==> config.mk <==
export PLATFORM = ihp-sg13g2
export DESIGN_NAME = chro_packer_flat
export DESIGN_NICKNAME = d
export VERILOG_FILES = /design/src/rtl/chro_packer_if.sv /design/src/rtl/chro_packer.sv /design/src/flat_wrapper.sv
export SDC_FILE = /design/constraint.sdc
export NUM_CORES = 1
export LEC_CHECK = 0
export BUFFER_PORTS_ARGS = -buffer_cell sg13g2_buf_2
export CAP_MARGIN = 20
export CORE_MARGIN = 24
export CORE_UTILIZATION = 58
export CTS_CLUSTER_SIZE = 5
export DETAILED_ROUTE_END_ITERATION = 10
export GPL_TIMING_DRIVEN = 1
export PLACE_DENSITY = 0.88
export SYNTH_ARGS = -nofsm -noshare
export SYNTH_HDL_FRONTEND = slang
export SYNTH_SLANG_ARGS = --single-unit
==> constraint.sdc <==
create_clock -name CLK -period 2.8 [get_ports CLK]
set_clock_uncertainty 0.05 [all_clocks]
set_input_delay 0.28 -clock CLK [delete_from_list [all_inputs] [get_ports CLK]]
set_output_delay 0.28 -clock CLK [all_outputs]
set_load 0.1 [all_outputs]
==> src/rtl/chro_packer_if.sv <==
// Signal bundle between the upstream readout FSM, the chro_packer and the downstream FIFO.
// The slave modport is the packer's view; master is the environment driving it.
interface chro_packer_if #(
  parameter int NCH = 4,
  parameter int DW  = 12
);
  logic              WR_EN;
  logic              CHSEL;
  logic [NCH-1:0]    CH_VALID;
  logic [NCH*DW-1:0] CH_DATA;
  logic              FIFO_FULL;
  logic              FIFO_WR;
  logic [15:0]       FIFO_DATA;
  logic [15:0]       EVT_CNT;
  logic              OVERFLOW;

  modport master (
    output WR_EN, CHSEL, CH_VALID, CH_DATA, FIFO_FULL,
    input  FIFO_WR, FIFO_DATA, EVT_CNT, OVERFLOW
  );

  modport slave (
    input  WR_EN, CHSEL, CH_VALID, CH_DATA, FIFO_FULL,
    output FIFO_WR, FIFO_DATA, EVT_CNT, OVERFLOW
  );
endinterface

==> src/rtl/chro_packer.sv <==
// Packs per-channel ADC samples into 16-bit FIFO words framed by a header and a trailer
// per event; dropped words (FIFO full) raise a sticky OVERFLOW flag.
module chro_packer #(
  parameter int NCH = 4,
  parameter int DW  = 12
) (
  input  logic           CLK,
  input  logic           RST_N,
  chro_packer_if.slave   bus
);
  localparam int CW = (NCH > 1) ? $clog2(NCH) : 1;

  typedef enum logic [2:0] {
    S_IDLE,
    S_HEADER,
    S_SELECT,
    S_DATA,
    S_TRAILER
  } state_t;

  state_t          r_state;
  state_t          w_state_next;
  logic [NCH-1:0]  r_mask;
  logic [NCH-1:0]  w_mask_next;
  logic [11:0]     r_wcnt;
  logic [11:0]     w_wcnt_next;
  logic [15:0]     r_evt_cnt;
  logic [15:0]     w_evt_next;
  logic            r_fifo_wr;
  logic [15:0]     r_fifo_data;
  logic            r_overflow;

  logic            w_hdr_req;
  logic            w_sel_req;
  logic            w_word_due;
  logic            w_data_due;
  logic            w_trailer;
  logic [15:0]     w_word;
  logic            w_fifo_wr_next;

  logic [DW-1:0]   w_sample [NCH];
  logic [NCH-1:0]  w_pick;
  logic [CW-1:0]   w_chan;
  logic [DW-1:0]   w_chan_sample;

  assign w_hdr_req = bus.WR_EN & ~bus.CHSEL;
  assign w_sel_req = bus.WR_EN &  bus.CHSEL;

  // w_pick is the one-hot lowest set bit of the pending mask.
  genvar gi;
  generate
    for (gi = 0; gi < NCH; gi++) begin : g_ch
      localparam logic [NCH-1:0] LOWER = NCH'((64'd1 << gi) - 64'd1);
      assign w_sample[gi] = bus.CH_DATA[gi*DW +: DW];
      assign w_pick[gi]   = r_mask[gi] & ~|(r_mask & LOWER);
    end
  endgenerate

  always_comb begin
    w_chan        = '0;
    w_chan_sample = '0;
    for (int i = 0; i < NCH; i++) begin
      if (w_pick[i]) begin
        w_chan        = CW'(i);
        w_chan_sample = w_sample[i];
      end
    end
  end

  always_comb begin
    w_state_next = r_state;
    w_mask_next  = r_mask;
    w_wcnt_next  = r_wcnt;
    w_evt_next   = r_evt_cnt;
    w_word_due   = 1'b0;
    w_data_due   = 1'b0;
    w_trailer    = 1'b0;
    w_word       = 16'h0000;

    case (r_state)
      // TRAILER is the cycle the trailer word is on the bus; it accepts a new header like IDLE.
      S_IDLE, S_TRAILER: begin
        w_state_next = S_IDLE;
        if (w_hdr_req) begin
          w_word_due   = 1'b1;
          w_word       = {4'hA, r_evt_cnt[11:0]};
          w_wcnt_next  = 12'h000;
          w_state_next = S_HEADER;
        end
      end
      S_HEADER: begin
        if (w_sel_req) begin
          w_mask_next  = bus.CH_VALID;
          w_state_next = S_SELECT;
        end else if (!w_hdr_req) begin
          w_trailer = 1'b1;
        end
      end
      S_SELECT, S_DATA: begin
        if (w_sel_req) begin
          if (|r_mask) begin
            w_word_due   = 1'b1;
            w_data_due   = 1'b1;
            w_word       = {2'b01, 2'(w_chan), 12'(w_chan_sample)};
            w_mask_next  = r_mask & ~w_pick;
            w_state_next = S_DATA;
          end else begin
            w_mask_next = bus.CH_VALID;
          end
        end else begin
          w_trailer = 1'b1;
        end
      end
      default: w_state_next = S_IDLE;
    endcase

    if (w_trailer) begin
      w_word_due   = 1'b1;
      w_word       = {4'hF, r_wcnt};
      w_evt_next   = r_evt_cnt + 16'd1;
      w_state_next = S_TRAILER;
    end

    // Only data words that reach the FIFO are counted, saturating at the field maximum.
    if (w_data_due && !bus.FIFO_FULL && (r_wcnt != 12'hFFF)) begin
      w_wcnt_next = r_wcnt + 12'd1;
    end
  end

  assign w_fifo_wr_next = w_word_due & ~bus.FIFO_FULL;

  always_ff @(posedge CLK or negedge RST_N) begin
    if (!RST_N) begin
      r_state     <= S_IDLE;
      r_mask      <= '0;
      r_wcnt      <= 12'h000;
      r_evt_cnt   <= 16'h0000;
      r_fifo_wr   <= 1'b0;
      r_fifo_data <= 16'h0000;
      r_overflow  <= 1'b0;
    end else begin
      r_state    <= w_state_next;
      r_mask     <= w_mask_next;
      r_wcnt     <= w_wcnt_next;
      r_evt_cnt  <= w_evt_next;
      r_fifo_wr  <= w_fifo_wr_next;
      if (w_fifo_wr_next) begin
        r_fifo_data <= w_word;
      end
      r_overflow <= r_overflow | (w_word_due & bus.FIFO_FULL);
    end
  end

  assign bus.FIFO_WR   = r_fifo_wr;
  assign bus.FIFO_DATA = r_fifo_data;
  assign bus.EVT_CNT   = r_evt_cnt;
  assign bus.OVERFLOW  = r_overflow;
endmodule

==> src/flat_wrapper.sv <==
// flat-port wrapper written by rule: the top's interface ports become plain ports
module chro_packer_flat 
#(
  parameter int NCH = 4,
  parameter int DW  = 12
)
  (CLK, RST_N, bus_WR_EN, bus_CHSEL, bus_CH_VALID, bus_CH_DATA, bus_FIFO_FULL, bus_FIFO_WR, bus_FIFO_DATA, bus_EVT_CNT, bus_OVERFLOW);
  chro_packer_if #(.NCH(NCH), .DW(DW)) bus_i ();
  input  logic CLK;
  input  logic RST_N;
  input wire logic [$bits(bus_i.WR_EN)-1:0] bus_WR_EN;
  input wire logic [$bits(bus_i.CHSEL)-1:0] bus_CHSEL;
  input wire logic [$bits(bus_i.CH_VALID)-1:0] bus_CH_VALID;
  input wire logic [$bits(bus_i.CH_DATA)-1:0] bus_CH_DATA;
  input wire logic [$bits(bus_i.FIFO_FULL)-1:0] bus_FIFO_FULL;
  output wire logic [$bits(bus_i.FIFO_WR)-1:0] bus_FIFO_WR;
  output wire logic [$bits(bus_i.FIFO_DATA)-1:0] bus_FIFO_DATA;
  output wire logic [$bits(bus_i.EVT_CNT)-1:0] bus_EVT_CNT;
  output wire logic [$bits(bus_i.OVERFLOW)-1:0] bus_OVERFLOW;
  assign bus_i.WR_EN = bus_WR_EN;
  assign bus_i.CHSEL = bus_CHSEL;
  assign bus_i.CH_VALID = bus_CH_VALID;
  assign bus_i.CH_DATA = bus_CH_DATA;
  assign bus_i.FIFO_FULL = bus_FIFO_FULL;
  assign bus_FIFO_WR = bus_i.FIFO_WR;
  assign bus_FIFO_DATA = bus_i.FIFO_DATA;
  assign bus_EVT_CNT = bus_i.EVT_CNT;
  assign bus_OVERFLOW = bus_i.OVERFLOW;
  chro_packer #(.NCH(NCH), .DW(DW)) u_core (.CLK(CLK), .RST_N(RST_N), .bus(bus_i));
endmodule
; Word level (Yosys, flattened, before mapping)
; Cells that the tools add are included.
[op_classes]
n_eq_ne = 10
n_reduce_logical = 18
muxes = 35
addsub = 2
bitwise = 12
[op_table]
columns = op, n
row1 = 2-to-1 mux 12 bit, 7
row2 = 2-to-1 mux 16 bit, 3
row3 = case mux 16 bit (2 select lines), 1
row4 = "adder 16 x 1 -> 16 bit, second input constant", 1
row5 = 2-to-1 mux 15 bit, 1
row6 = "adder 12 x 1 -> 12 bit, second input constant", 1
row7 = 2-to-1 mux 3 bit, 4
row8 = 2-to-1 mux 4 bit, 3
row9 = "inequality test 12 bit, second input constant", 1
row10 = 2-to-1 mux 1 bit, 10
row11 = "inequality test 3 x 1 -> 1 bit, second input constant", 3
row12 = case mux 3 bit (3 select lines), 1
row13 = case mux 4 bit (2 select lines), 1
row14 = bitwise AND 1 bit, 7
row15 = "== test 3 x 2 -> 1 bit, second input constant", 2
row16 = AND reduction 3 bit, 2
row17 = nonzero test 2 bit, 3
row18 = OR reduction 2 bit, 3
row19 = bitwise AND 4 bit, 1
row20 = zero test 1 bit, 4
row21 = 2-to-1 mux 2 bit, 2
row22 = "inequality test 2 x 1 -> 1 bit, second input constant", 2
row23 = NOT 4 bit, 1
row24 = case mux 1 bit (2 select lines), 2
row25 = other kinds (9), 11
[word_totals]
output_inout_bits = 34
reg_bits = 53
word_cells = 84
in_bits = 57

; Longest topological paths before layout
; Gate-level depths: netlist of run 1.
[depth]
word_depth = 9
depth_mapped = 8
depth_no_buf = 6

; Worst setup path after synthesis of run 1
; OpenSTA, ideal clock, no wires.
[synth_timing]
kind = register -> register
from = register u_core.r_evt_cnt[3], in the netlist u_core.bus.EVT_CNT[3]
to = register u_core.r_evt_cnt[15], in the netlist u_core.bus.EVT_CNT[15]
t_arrival_ns = 1.394
synth_period_minus_slack_ns = 1.581
t_required_ns = 2.613
setup_ns = 0.137
path_buffers = 0
path_slack_ns = 1.219
stages_incl_launch_ff = 6
path_cell_list = dfrbpq_1 > nor2b_1 > nand4_1 > nor4_2 > nand4_1 > xnor2_1
[synth_between]
elab_chain_cells = 1
[synth_rtl]
columns = element, line
row1 = "start, declared", chro_packer.sv:27  ; logic [15:0] r_evt_cnt;
row2 = "start signal, assigned", chro_packer.sv:145  ; r_evt_cnt <= w_evt_next;
row3 = adder 16 x 1 -> 16 bit, chro_packer.sv:120  ; w_evt_next = r_evt_cnt + 16'd1;
; No other way between the ends.
; A chain may end at the register's enable or synchronous reset.

; Worst setup path after layout of run 1
[layout_timing]
from = register u_core.r_state[1]
to = register u_core.r_fifo_data[5], in the netlist u_core.bus.FIFO_DATA[5]
[layout_between]
elab_chain_cells = 5
word_cells_on_any_way = 13
classes_between = eq/ne: 4 / mux: 5 / bitwise: 1 / reduce/logical: 3
[layout_rtl]
columns = element, line
row1 = "start, declared", chro_packer.sv:21  ; state_t r_state;
row2 = "start signal, assigned", chro_packer.sv:142  ; r_state <= w_state_next;
row3 = == test 3 x 2 -> 1 bit (tied with other cells), chro_packer.sv:80  ; case (r_state)
row4 = OR reduction 2 bit, chro_packer.sv:80
row5 = case mux 1 bit (2 select lines), chro_packer.sv:80
row6 = 2-to-1 mux 1 bit, chro_packer.sv:117  ; if (w_trailer) begin
row7 = bitwise AND 1 bit, chro_packer.sv:130  ; assign w_fifo_wr_next = w_word_due & ~bus.FIFO_FULL;
row8 = "end signal, assigned", chro_packer.sv:148  ; r_fifo_data <= w_word;
row9 = "end, declared", chro_packer.sv:30  ; logic [15:0] r_fifo_data;
; Parallel ways exist; a longest one is shown, timed or not.

==> run summary, run 1 <==
FINAL LAYOUT
-------------------------------------------------------------------------------------
Most frequent standard cell in the layout excluding fill and tap cells   sg13g2_buf_2
Final instance count without filler cells                                         428
Highest-count cells in the layout ignoring fill and taps                 90 x sg13g2_buf_2, 53 x sg13g2_dfrbpq_1, 25 x sg13g2_inv_1, 23 x sg13g2_nand3_1, 21 x sg13g2_buf_1
Layout Area Growth over Synthesis                                               16.9%
Filler cells                                                                      413
Final Instance Area                                                          6340 um2
Fraction of final layout cells sized beyond drive strength 1                    0.245
Final #Nets                                                                       484
Final core utilization                                                          0.724
N_diodes                                                                            0

SYNTHESIS
-------------------------------------------------------------------------------------
Syn Inst Count                                                                    321
Fraction of the yosys area taken by sequential cells                            0.479
Post-synth cell types                                                              33
Flip-flop and latch count after synthesis                                          53
Post-synth net total                                                              378
Synth Cell Area                                                              5420 um2
Dominant register cell in the synthesized netlist                        sg13g2_dfrbpq_1
Total of warnings raised by yosys                                                   1
Post-Syn Area per Cell                                                       16.9 um2

ROUTE
-------------------------------------------------------------------------------------
Metal2 Wirelength                                                             5530 um
Uppermost metal layer occupied by signal nets                                  Metal5
Final routed DRC violation total                                                    0
Post-detailed-route count of antenna-violating nets                                 0
Metal3 layer wire length in the routed design                                 5960 um
Average routed wire per standard cell                                         28.2 um
Detailed Route WL                                                            12100 um
Wire length on Metal4                                                          556 um
Pre-antenna DRT Iters                                                               4
Detailed-route vias per instance                                                 6.30
Via count                                                                        2697
Detailed Route Iter0 Violations                                                   226

FLOORPLAN
-------------------------------------------------------------------------------------
Effective utilization at floorplan                                              0.619
Die Y-Extent                                                                   145 um
Number of ports placed on the die boundary                                         91
Site row count                                                                     24
Die X                                                                          145 um
Die footprint                                                               20900 um2
Number of well taps                                                                 0
Area of the placeable core                                                   8750 um2

CLOCK TREE
-------------------------------------------------------------------------------------
H-tree levels                                                                       3
Worst-skew pair later-pin latency                                             0.23 ns
Register clock-pin slew on the reported worst setup and hold paths            0.05 ns
CTS root buf                                                             sg13g2_buf_4
Setup Fix Bufs, Post-CTS                                                            0
Clock tree from TritonCTS                                                        done
CTS hold repair buffers                                                             0
Number of resized instances in the post-cts repair step                             0
CTS Sinks                                                                          53
Max Root-Sink Buffers                                                               2
Number of CTS-inserted buffers                                                      9

TIMING
-------------------------------------------------------------------------------------
Setup repair after global routing missed its margin                                no
Worst slew slack as a fraction of its limit                                     0.867
Total Negative Setup Slacks                                                      0 ns
Number of hold violations in the final report                                       0
Final worst path period share                                                   0.580
Worst-margin pin slew                                                        0.334 ns
Fmax                                                                        0.616 GHz
Pins over their fanout limit                                                        0
Post-layout min period                                                        1.62 ns
Number of setup violations in the final report                                      0
Final Slew Violations                                                               0

GRT
-------------------------------------------------------------------------------------
Vias in the first global route                                                   2720
Grt ovf                                                                             0
First-pass GRT wire length                                                   18300 um
Maximum number of pins on one net before global-route repair                        9
Overall track demand over capacity in global routing                           0.0775
Number of antenna violations at the first check in global routing                   0

POWER AND IR DROP
-------------------------------------------------------------------------------------
Ratio of total power to cell area                                          313 nW/um2
Leakage Power                                                                  185 nW
Power Total                                                                   1.98 mW
VDD IR max                                                                    4.20 mV

WORST SETUP PATH
-------------------------------------------------------------------------------------
CP max stage cell                                                        sg13g2_dfrbpq_1
CP arrival                                                                    1.69 ns
Setup crit start kind                                                        register
Element type at the critical path end                                        register
Critical path class                                                           reg2reg
Data required, critical path                                                  2.86 ns
CP cell instances                                                        nor2b_2 > a22oi_1 > nand3_1 > and2_1 > buf_1 > mux2_1
Critical Path Fanout Max                                                            8
Maximum cell stage delay along the critical path                              0.24 ns

RUN STATUS
-------------------------------------------------------------------------------------
Status                                                                   complete, no violations

PLACED DESIGN
-------------------------------------------------------------------------------------
Post-DP HPWL                                                                 10200 um
Routability-driven placement congestion ratio                                   0.606
Number of buffers added on ports                                                   90
Post-placement cell area                                                     6190 um2
Dpl cells                                                                         416

WORST HOLD PATH
-------------------------------------------------------------------------------------
Class of the tightest hold or removal check                                    in2reg

FLOW RUN
-------------------------------------------------------------------------------------
Max capacitance violation total                                                     0

-- per-layer routing --
metal | vias to the layer above | GRT usage
Metal1 | 1402 | -
Metal2 | 1224 | 0.175
Metal3 | 69 | 0.135
Metal4 | 2 | 0.00322
Metal5 | - | 0
-- critical path: cells and delay by family, from the launching register on --
kind / cells / cell delay (ns)
mux: 1 / 0.21
flops: 1 / 0.24
simple gates: 3 / 0.54
buf+inv: 1 / 0.24
compound gates: 1 / 0.22
-- layout make-up --
| cell class | instances | area, um2 | area share |
|---|---|---|---|
| Timing Repair Buffer | 111 | 969 | 0.153 |
| Multi-Input combinational cell | 230 | 2510 | 0.395 |
| Inverter | 22 | 120 | 0.0189 |
| Clock inverter | 3 | 16.3 | 0.00258 |
| Sequential cell | 53 | 2600 | 0.410 |
| Clock buffer | 9 | 131 | 0.0206 |
-- report_power, final --
group	switching, mW	internal, mW
sequential	0.0589	1.12
clock	0.157	0.122
combinational	0.355	0.165
-- path summary, 6_finish.rpt --
path	startpoint	end	slack, ns	cells past startpoint
max in group asynchronous	RST_N	u_core.bus.FIFO_DATA[9]$_DFFE_PN0P_	1.69	4
worst max-delay path	u_core.r_state[1]$_DFFE_PN0P_	u_core.bus.FIFO_DATA[5]$_DFFE_PN0P_	1.18	6
worst min register to register	u_core.bus.OVERFLOW$_DFF_PN0_	u_core.bus.OVERFLOW$_DFF_PN0_	0.25	1
min in group asynchronous	RST_N	u_core.r_wcnt[2]$_DFFE_PN0P_	0.24	1
worst max register to register	u_core.r_state[1]$_DFFE_PN0P_	u_core.bus.FIFO_DATA[5]$_DFFE_PN0P_	1.18	6
worst min-delay path	bus_CH_VALID[2]	u_core.r_mask[2]$_DFFE_PN0P_	0.19	3
-- stage by stage --
| step | hold slack [ns] | setup WS [ns] |
|---|---|---|
| after floorplan | 0.221 | 1.22 |
| after global placement | 0.225 | 1.21 |
| after detailed placement | 0.230 | 1.09 |
| after CTS | 0.171 | 1.17 |
| after global routing | 0.169 | 1.05 |
| final | 0.186 | 1.18 |
-- flip-flops by register name (all words and copies together) (netlist names) --
signal                flops
u_core.bus.FIFO_DATA     16
u_core.r_state            3
u_core.bus.FIFO_WR        1
u_core.bus.OVERFLOW       1
u_core.bus.EVT_CNT       16
u_core.r_wcnt            12
u_core.r_mask             4
-- kinds of logic after synthesis --
group           count (synthesis)  share of synthesized area
compound gates                 67                      0.134
flops                          53                      0.479
xor+xnor                       18                     0.0482
mux                            13                     0.0435
buf+inv                        38                     0.0586
simple gates                  132                      0.236
-- cell usage after synthesis (2+ instances only) --
library cell	instances	area (um2)
sg13g2_a21o_1	6	76.2
sg13g2_a21oi_1	15	136
sg13g2_a221oi_1	12	174
sg13g2_a22oi_1	18	195
sg13g2_and2_1	8	72.6
sg13g2_and3_1	2	25.4
sg13g2_and4_1	3	43.5
sg13g2_buf_1	10	72.6
sg13g2_buf_2	2	18.1
sg13g2_buf_8	2	47.2
sg13g2_dfrbpq_1	53	2600
sg13g2_inv_1	22	120
sg13g2_mux2_1	13	236
sg13g2_nand2_1	16	116
sg13g2_nand2_2	2	21.8
sg13g2_nand2b_1	15	136
sg13g2_nand3_1	23	209
sg13g2_nand3b_1	12	152
sg13g2_nand4_1	7	76.2
sg13g2_nor2_1	14	102
sg13g2_nor2b_1	3	27.2
sg13g2_nor3_1	5	45.4
sg13g2_nor4_1	2	21.8
sg13g2_nor4_2	3	65.3
sg13g2_o21ai_1	16	145
sg13g2_or2_1	14	127
sg13g2_xnor2_1	14	203
sg13g2_xor2_1	4	58.1
No activity file was read; power rests on OpenSTA's default activity.
==> inputs of run 2 (changes only) <==
--- a/config.mk
+++ b/config.mk
@@ -8,11 +8,11 @@
 export BUFFER_PORTS_ARGS = -buffer_cell sg13g2_buf_2
 export CAP_MARGIN = 20
 export CORE_MARGIN = 24
-export CORE_UTILIZATION = 58
+export CORE_UTILIZATION = 48
 export CTS_CLUSTER_SIZE = 5
 export DETAILED_ROUTE_END_ITERATION = 10
 export GPL_TIMING_DRIVEN = 1
-export PLACE_DENSITY = 0.88
+export PLACE_DENSITY = 0.78
 export SYNTH_ARGS = -nofsm -noshare
 export SYNTH_HDL_FRONTEND = slang
 export SYNTH_SLANG_ARGS = --single-unit
==> constraint.sdc (replaced) <==
create_clock -name CLK -period 1.3 [get_ports CLK]
set_clock_uncertainty 0.05 [all_clocks]
set_input_delay 0.13 -clock CLK [delete_from_list [all_inputs] [get_ports CLK]]
set_output_delay 0.13 -clock CLK [all_outputs]
set_load 0.1 [all_outputs]
==> run summary, run 2 (synthesized netlist as in run 1, its figures left out) <==
FLOORPLAN
-------------------------------------------------------------------------------------
Number of ports placed on the die boundary                                         91
Die footprint                                                               23800 um2
Effective utilization at floorplan                                              0.501
Die Y-Extent                                                                   154 um
Die X                                                                          154 um
Area of the placeable core                                                  10800 um2
Number of well taps                                                                 0
Site row count                                                                     27

GRT
-------------------------------------------------------------------------------------
Overall track demand over capacity in global routing                           0.0745
Grt ovf                                                                             0
Number of antenna violations at the first check in global routing                   0
First-pass GRT wire length                                                   19800 um
Maximum number of pins on one net before global-route repair                        9
Vias in the first global route                                                   2933

TIMING
-------------------------------------------------------------------------------------
Fmax                                                                        0.807 GHz
Post-layout min period                                                        1.24 ns
Number of setup violations in the final report                                      0
Worst-margin pin slew                                                        0.242 ns
Final worst path period share                                                   0.953
Number of hold violations in the final report                                       0
Final Slew Violations                                                               0
Worst Hold Slack                                                            0.0287 ns
Worst slew slack as a fraction of its limit                                     0.903
Pins over their fanout limit                                                        0
Fin worst setup slack                                                       0.0613 ns

POWER AND IR DROP
-------------------------------------------------------------------------------------
Leakage Power                                                                  292 nW
Sequential cell fraction of total power                                         0.583
Clock group share of total power                                                0.149
Sw Share                                                                        0.289
Ratio of total power to cell area                                          655 nW/um2
Combinational fraction of design power                                          0.268
Power Total                                                                   4.41 mW
Int Power                                                                     3.14 mW
Psw                                                                           1.27 mW
VDD IR max                                                                    5.82 mV

ROUTE
-------------------------------------------------------------------------------------
Detailed Route Iter0 Violations                                                   168
Final routed DRC violation total                                                    0
Detailed Route WL                                                            13200 um
Via count                                                                        2804
Pre-antenna DRT Iters                                                               4
Detailed-route vias per instance                                                 6.06
Post-detailed-route count of antenna-violating nets                                 0
Average routed wire per standard cell                                         28.5 um

FINAL LAYOUT
-------------------------------------------------------------------------------------
Highest-count cells in the layout ignoring fill and taps                 101 x sg13g2_buf_2, 42 x sg13g2_dfrbpq_1, 40 x sg13g2_buf_1, 25 x sg13g2_inv_1, 23 x sg13g2_nand3_1
Layout Area Growth over Synthesis                                               24.1%
Fraction of final layout cells sized beyond drive strength 1                    0.289
Most frequent standard cell in the layout excluding fill and tap cells   sg13g2_buf_2
Final #Nets                                                                       515
N_diodes                                                                            0

WORST SETUP PATH
-------------------------------------------------------------------------------------
Worst reg2reg path endpoint                                              u_core.bus.FIFO_DATA[3]$_DFFE_PN0P_
Setup crit start kind                                                        register
Data required, critical path                                                  1.38 ns
Maximum cell stage delay along the critical path                              0.22 ns
Element type at the critical path end                                        register
Reg-to-Reg Start                                                         u_core.r_state[1]$_DFFE_PN0P_
Critical Path Fanout Max                                                            7
Critical path class                                                           reg2reg
Depth of the critical timing path with buffers and inverters included               7
CP max stage cell                                                        sg13g2_dfrbpq_2
Minimum setup slack among reg-to-reg paths                                    0.06 ns
CP arrival                                                                    1.31 ns
Top Family by Delay on Critical Path                                     simple AND/OR/NAND/NOR gates
Depth of the most critical reg-to-reg path                                          7
Worst path buffer plus inverter count                                               2
CP cell instances                                                        nor2b_2 > a22oi_1 > buf_2 > buf_1 > or2_1 > nand3_1 > mux2_1

CLOCK TREE
-------------------------------------------------------------------------------------
Clock tree from TritonCTS                                                        done
CTS root buf                                                             sg13g2_buf_4
CTS Sinks                                                                          53
Max Root-Sink Buffers                                                               2
Register clock-pin slew on the reported worst setup and hold paths            0.06 ns
Worst-skew pair later-pin latency                                             0.24 ns
Number of CTS-inserted buffers                                                      9
H-tree levels                                                                       3

PLACED DESIGN
-------------------------------------------------------------------------------------
Post-DP HPWL                                                                 10800 um
Worst setup slack before clock tree synthesis                              0.00992 ns
Routability-driven placement congestion ratio                                   0.606
Number of buffers added on ports                                                   90

WORST HOLD PATH
-------------------------------------------------------------------------------------
Hold endpoint                                                            u_core.r_mask[1]$_DFFE_PN0P_
Hold path startpoint                                                     bus_CH_VALID[1]
Class of the tightest hold or removal check                                    in2reg
Number of cells traversed by the worst hold path                                    3

RUN STATUS
-------------------------------------------------------------------------------------
Status                                                                   complete, no violations

FLOW RUN
-------------------------------------------------------------------------------------
Max capacitance violation total                                                     0

## run 2: final cells by class
type	count	area, um2
Fill cell	578	4100
Sequential cell	53	2620
Multi-Input combinational cell	230	2530
Timing Repair Buffer	142	1280
Clock buffer	13	160
Inverter	22	120
Clock inverter	3	16.3
## run 2: tightest hold or removal path, stage by stage
cell	delay, ns
sg13g2_buf_2	0.06
sg13g2_a22oi_1	0.07
sg13g2_inv_1	0.03
## run 2: through the flow
| step | area, um2 | TNS (ns) | utilization | instances |
|---|---|---|---|---|
| after floorplan | 5430 | -0.128 | - | 321 |
| after global placement | 6430 | 0 | 0.594 | 440 |
| after detailed placement | 6430 | 0 | 0.594 | 440 |
| after CTS | 6610 | 0 | 0.611 | 456 |
| after global routing | 6720 | -0.0397 | 0.621 | 463 |
| final | 6720 | 0 | 0.621 | 463 |
## run 2: timing repair
item                                   CTS  global route
setup buffers                            0             5
endpoints found under the hold margin    0             2
setup endpoints to repair                1            22
pin swaps                                0             6
gates resized for setup                  1            14
hold buffers                             0             2
## run 2: per-layer routing
metal   global-route usage  up-vias  wire (um)
Metal1                   -     1461          -
Metal2               0.175     1266       6210
Metal3               0.128       74       6510
Metal4                   0        3        427
Metal5                   0        -         57
## run 2: power groups by stage
| stage | logic [mW] | registers (mW) | clock network (mW) |
|---|---|---|---|
| after floorplan | 0.439 | 2.99 | 0 |
| after global placement | 1.15 | 2.59 | 0 |
| after detailed placement | 1.17 | 2.59 | 0 |
| after CTS | 1.17 | 2.56 | 0.676 |
| after global routing | 1.25 | 2.59 | 0.749 |
| final | 1.18 | 2.57 | 0.657 |
## run 2: how the worst max path moves through the flow
stage,start,to
3_5_place_dp,u_core.r_state[1]$_DFFE_PN0P_,u_core.bus.FIFO_DATA[7]$_DFFE_PN0P_
6_report,u_core.r_state[1]$_DFFE_PN0P_,u_core.bus.FIFO_DATA[3]$_DFFE_PN0P_
5_1_grt,u_core.bus.EVT_CNT[3]$_DFFE_PN0P_,u_core.bus.EVT_CNT[14]$_DFFE_PN0P_
4_1_cts,u_core.r_state[1]$_DFFE_PN0P_,u_core.bus.FIFO_DATA[5]$_DFFE_PN0P_
3_3_place_gp,bus_WR_EN,u_core.r_wcnt[6]$_DFFE_PN0P_
2_1_floorplan,u_core.bus.EVT_CNT[3]$_DFFE_PN0P_,u_core.bus.EVT_CNT[15]$_DFFE_PN0P_
==> inputs of run 3 (changes only) <==
--- a/config.mk
+++ b/config.mk
@@ -8,11 +8,12 @@
 export BUFFER_PORTS_ARGS = -buffer_cell sg13g2_buf_2
 export CAP_MARGIN = 20
 export CORE_MARGIN = 24
-export CORE_UTILIZATION = 48
+export CORE_UTILIZATION = 49
+export CTS_BUF_LIST = sg13g2_buf_2
 export CTS_CLUSTER_SIZE = 5
 export DETAILED_ROUTE_END_ITERATION = 10
 export GPL_TIMING_DRIVEN = 1
-export PLACE_DENSITY = 0.78
+export PLACE_DENSITY = 0.79
 export SYNTH_ARGS = -nofsm -noshare
 export SYNTH_HDL_FRONTEND = slang
 export SYNTH_SLANG_ARGS = --single-unit
==> run summary, run 3 (synthesized netlist as in run 1, its figures left out) <==
RUN STATUS
-------------------------------------------------------------------------------------
Status                                                                   complete, no violations

CLOCK TREE
-------------------------------------------------------------------------------------
CTS Sinks                                                                          53
Register clock-pin slew on the reported worst setup and hold paths            0.09 ns
H-tree levels                                                                       3
CTS root buf                                                             sg13g2_buf_2
Worst-skew pair later-pin latency                                             0.28 ns
Clock tree from TritonCTS                                                        done
Max Root-Sink Buffers                                                               2
Number of CTS-inserted buffers                                                      9

TIMING
-------------------------------------------------------------------------------------
Final Slew Violations                                                               0
Pins over their fanout limit                                                        0
Worst slew slack as a fraction of its limit                                     0.908
Number of setup violations in the final report                                      0
Final worst path period share                                                   0.967
Post-layout min period                                                        1.26 ns
Fmax                                                                        0.795 GHz
Worst-margin pin slew                                                        0.231 ns
Number of hold violations in the final report                                       0

POWER AND IR DROP
-------------------------------------------------------------------------------------
Power Total                                                                   4.32 mW
Leakage Power                                                                  288 nW
Ratio of total power to cell area                                          637 nW/um2
VDD IR max                                                                    12.9 mV

GRT
-------------------------------------------------------------------------------------
First-pass GRT wire length                                                   19900 um
Number of antenna violations at the first check in global routing                   0
Grt ovf                                                                             0
Overall track demand over capacity in global routing                           0.0755
Vias in the first global route                                                   2997
Maximum number of pins on one net before global-route repair                        9

ROUTE
-------------------------------------------------------------------------------------
Detailed-route vias per instance                                                 6.08
Metal2 Wirelength                                                             7210 um
Wire length on Metal4                                                          515 um
Pre-antenna DRT Iters                                                               4
Metal3 layer wire length in the routed design                                 5450 um
Average routed wire per standard cell                                         27.9 um
Detailed Route Iter0 Violations                                                   197
Final routed DRC violation total                                                    0
Detailed Route WL                                                            13200 um
Post-detailed-route count of antenna-violating nets                                 0
Via count                                                                        2883

WORST SETUP PATH
-------------------------------------------------------------------------------------
Setup crit start kind                                                        register
CP arrival                                                                    1.35 ns
Data required, critical path                                                  1.39 ns
Critical Path Fanout Max                                                            7
Minimum setup slack among reg-to-reg paths                                    0.04 ns
Element type at the critical path end                                        register
Critical path class                                                           reg2reg

FLOORPLAN
-------------------------------------------------------------------------------------
Die footprint                                                               23500 um2
Die Y-Extent                                                                   153 um
Number of well taps                                                                 0
Effective utilization at floorplan                                              0.505
Number of ports placed on the die boundary                                         91
Die X                                                                          153 um
Area of the placeable core                                                  10700 um2
Site row count                                                                     27

FINAL LAYOUT
-------------------------------------------------------------------------------------
Sequential standard cell area                                                2610 um2
Highest-count cells in the layout ignoring fill and taps                 113 x sg13g2_buf_2, 45 x sg13g2_buf_1, 43 x sg13g2_dfrbpq_1, 25 x sg13g2_inv_1, 23 x sg13g2_nand3_1
Final #Nets                                                                       526
Filler cells                                                                      550
Fraction of final layout cells sized beyond drive strength 1                    0.297
N_diodes                                                                            0
Most frequent standard cell in the layout excluding fill and tap cells   sg13g2_buf_2
Final core utilization                                                          0.632
Layout Area Growth over Synthesis                                               25.1%
Area of combinational cells with multiple inputs                             2540 um2

PLACED DESIGN
-------------------------------------------------------------------------------------
Number of buffers added on ports                                                   90
Routability-driven placement congestion ratio                                   0.559
Post-DP HPWL                                                                 10800 um

WORST HOLD PATH
-------------------------------------------------------------------------------------
Class of the tightest hold or removal check                                  in2async

FLOW RUN
-------------------------------------------------------------------------------------
Max capacitance violation total                                                     0

[run 3: changes by cell type in the layout (fill, tap and decap cells not counted), sizes merged]
cell,change
buf,+8
dlygate4sd3,+3
[run 3: area by class of cell]
cell class | instances | area share
flip-flops and latches | 53 | 0.386
repair buffers | 153 | 0.202
inverters | 22 | 0.0177
clock inverters | 3 | 0.00241
multi-input cells | 230 | 0.375
clock buffers | 13 | 0.0174
[run 3: metrics by stage]
step / hold slack, ns / TNS, ns / instances / area (um2) / setup WS, ns
after global routing: -0.000238 / -0.0487 / 474 / 6780 / -0.0136
after global placement: 0.222 / 0 / 443 / 6430 / 0.0350
after detailed placement: 0.223 / -0.00154 / 443 / 6430 / -0.00154
after CTS: 0.0263 / 0 / 464 / 6650 / 0.00176
final: 0.0417 / 0 / 474 / 6780 / 0.0428
after floorplan: 0.165 / -0.128 / 321 / 5430 / -0.0668
[run 3: repair_timing]
| item | in CTS | in global routing |
|---|---|---|
| setup buffers | 0 | 10 |
| hold buffers | 5 | 0 |
| setup endpoints to repair | 13 | 31 |
| hold endpoints to repair | 5 | 0 |
| pin swaps | 1 | 7 |
| gates resized for setup | 3 | 12 |
[run 3: path summary, 6_finish.rpt]
check / end / from / cells after the start
setup / recovery: u_core.r_wcnt[11]$_DFFE_PN0P_ / u_core.r_state[1]$_DFFE_PN0P_ / 6
hold / removal: u_core.bus.FIFO_DATA[4]$_DFFE_PN0P_ / RST_N / 1
setup reg to reg: u_core.r_wcnt[11]$_DFFE_PN0P_ / u_core.r_state[1]$_DFFE_PN0P_ / 6
hold reg to reg: u_core.bus.EVT_CNT[15]$_DFFE_PN0P_ / u_core.bus.EVT_CNT[15]$_DFFE_PN0P_ / 1
max in group asynchronous: u_core.r_wcnt[0]$_DFFE_PN0P_ / RST_N / 3
min in group CLK: u_core.bus.OVERFLOW$_DFF_PN0_ / bus_FIFO_FULL / 2
[run 3: report_power, final]
part           internal [mW]  switching (mW)
Clock                  0.203           0.357
Combinational          0.421           0.803
Sequential              2.42           0.119
[run 3: worst max-delay path, stage by stage (launching register included)]
cell and delay [ns]:
sg13g2_dfrbpq_2 0.25, sg13g2_nor2b_2 0.17, sg13g2_nand4_1 0.13, sg13g2_buf_4 0.11, sg13g2_nor4_1 0.21, sg13g2_nand3_1 0.13
sg13g2_o21ai_1 0.06
[run 3: layer usage]
layer | GRT usage | part of all wire
Metal4 | 0.00154 | 0.039
Metal2 | 0.201 | 0.55
Metal3 | 0.111 | 0.41
Metal5 | 0 | 0.0037
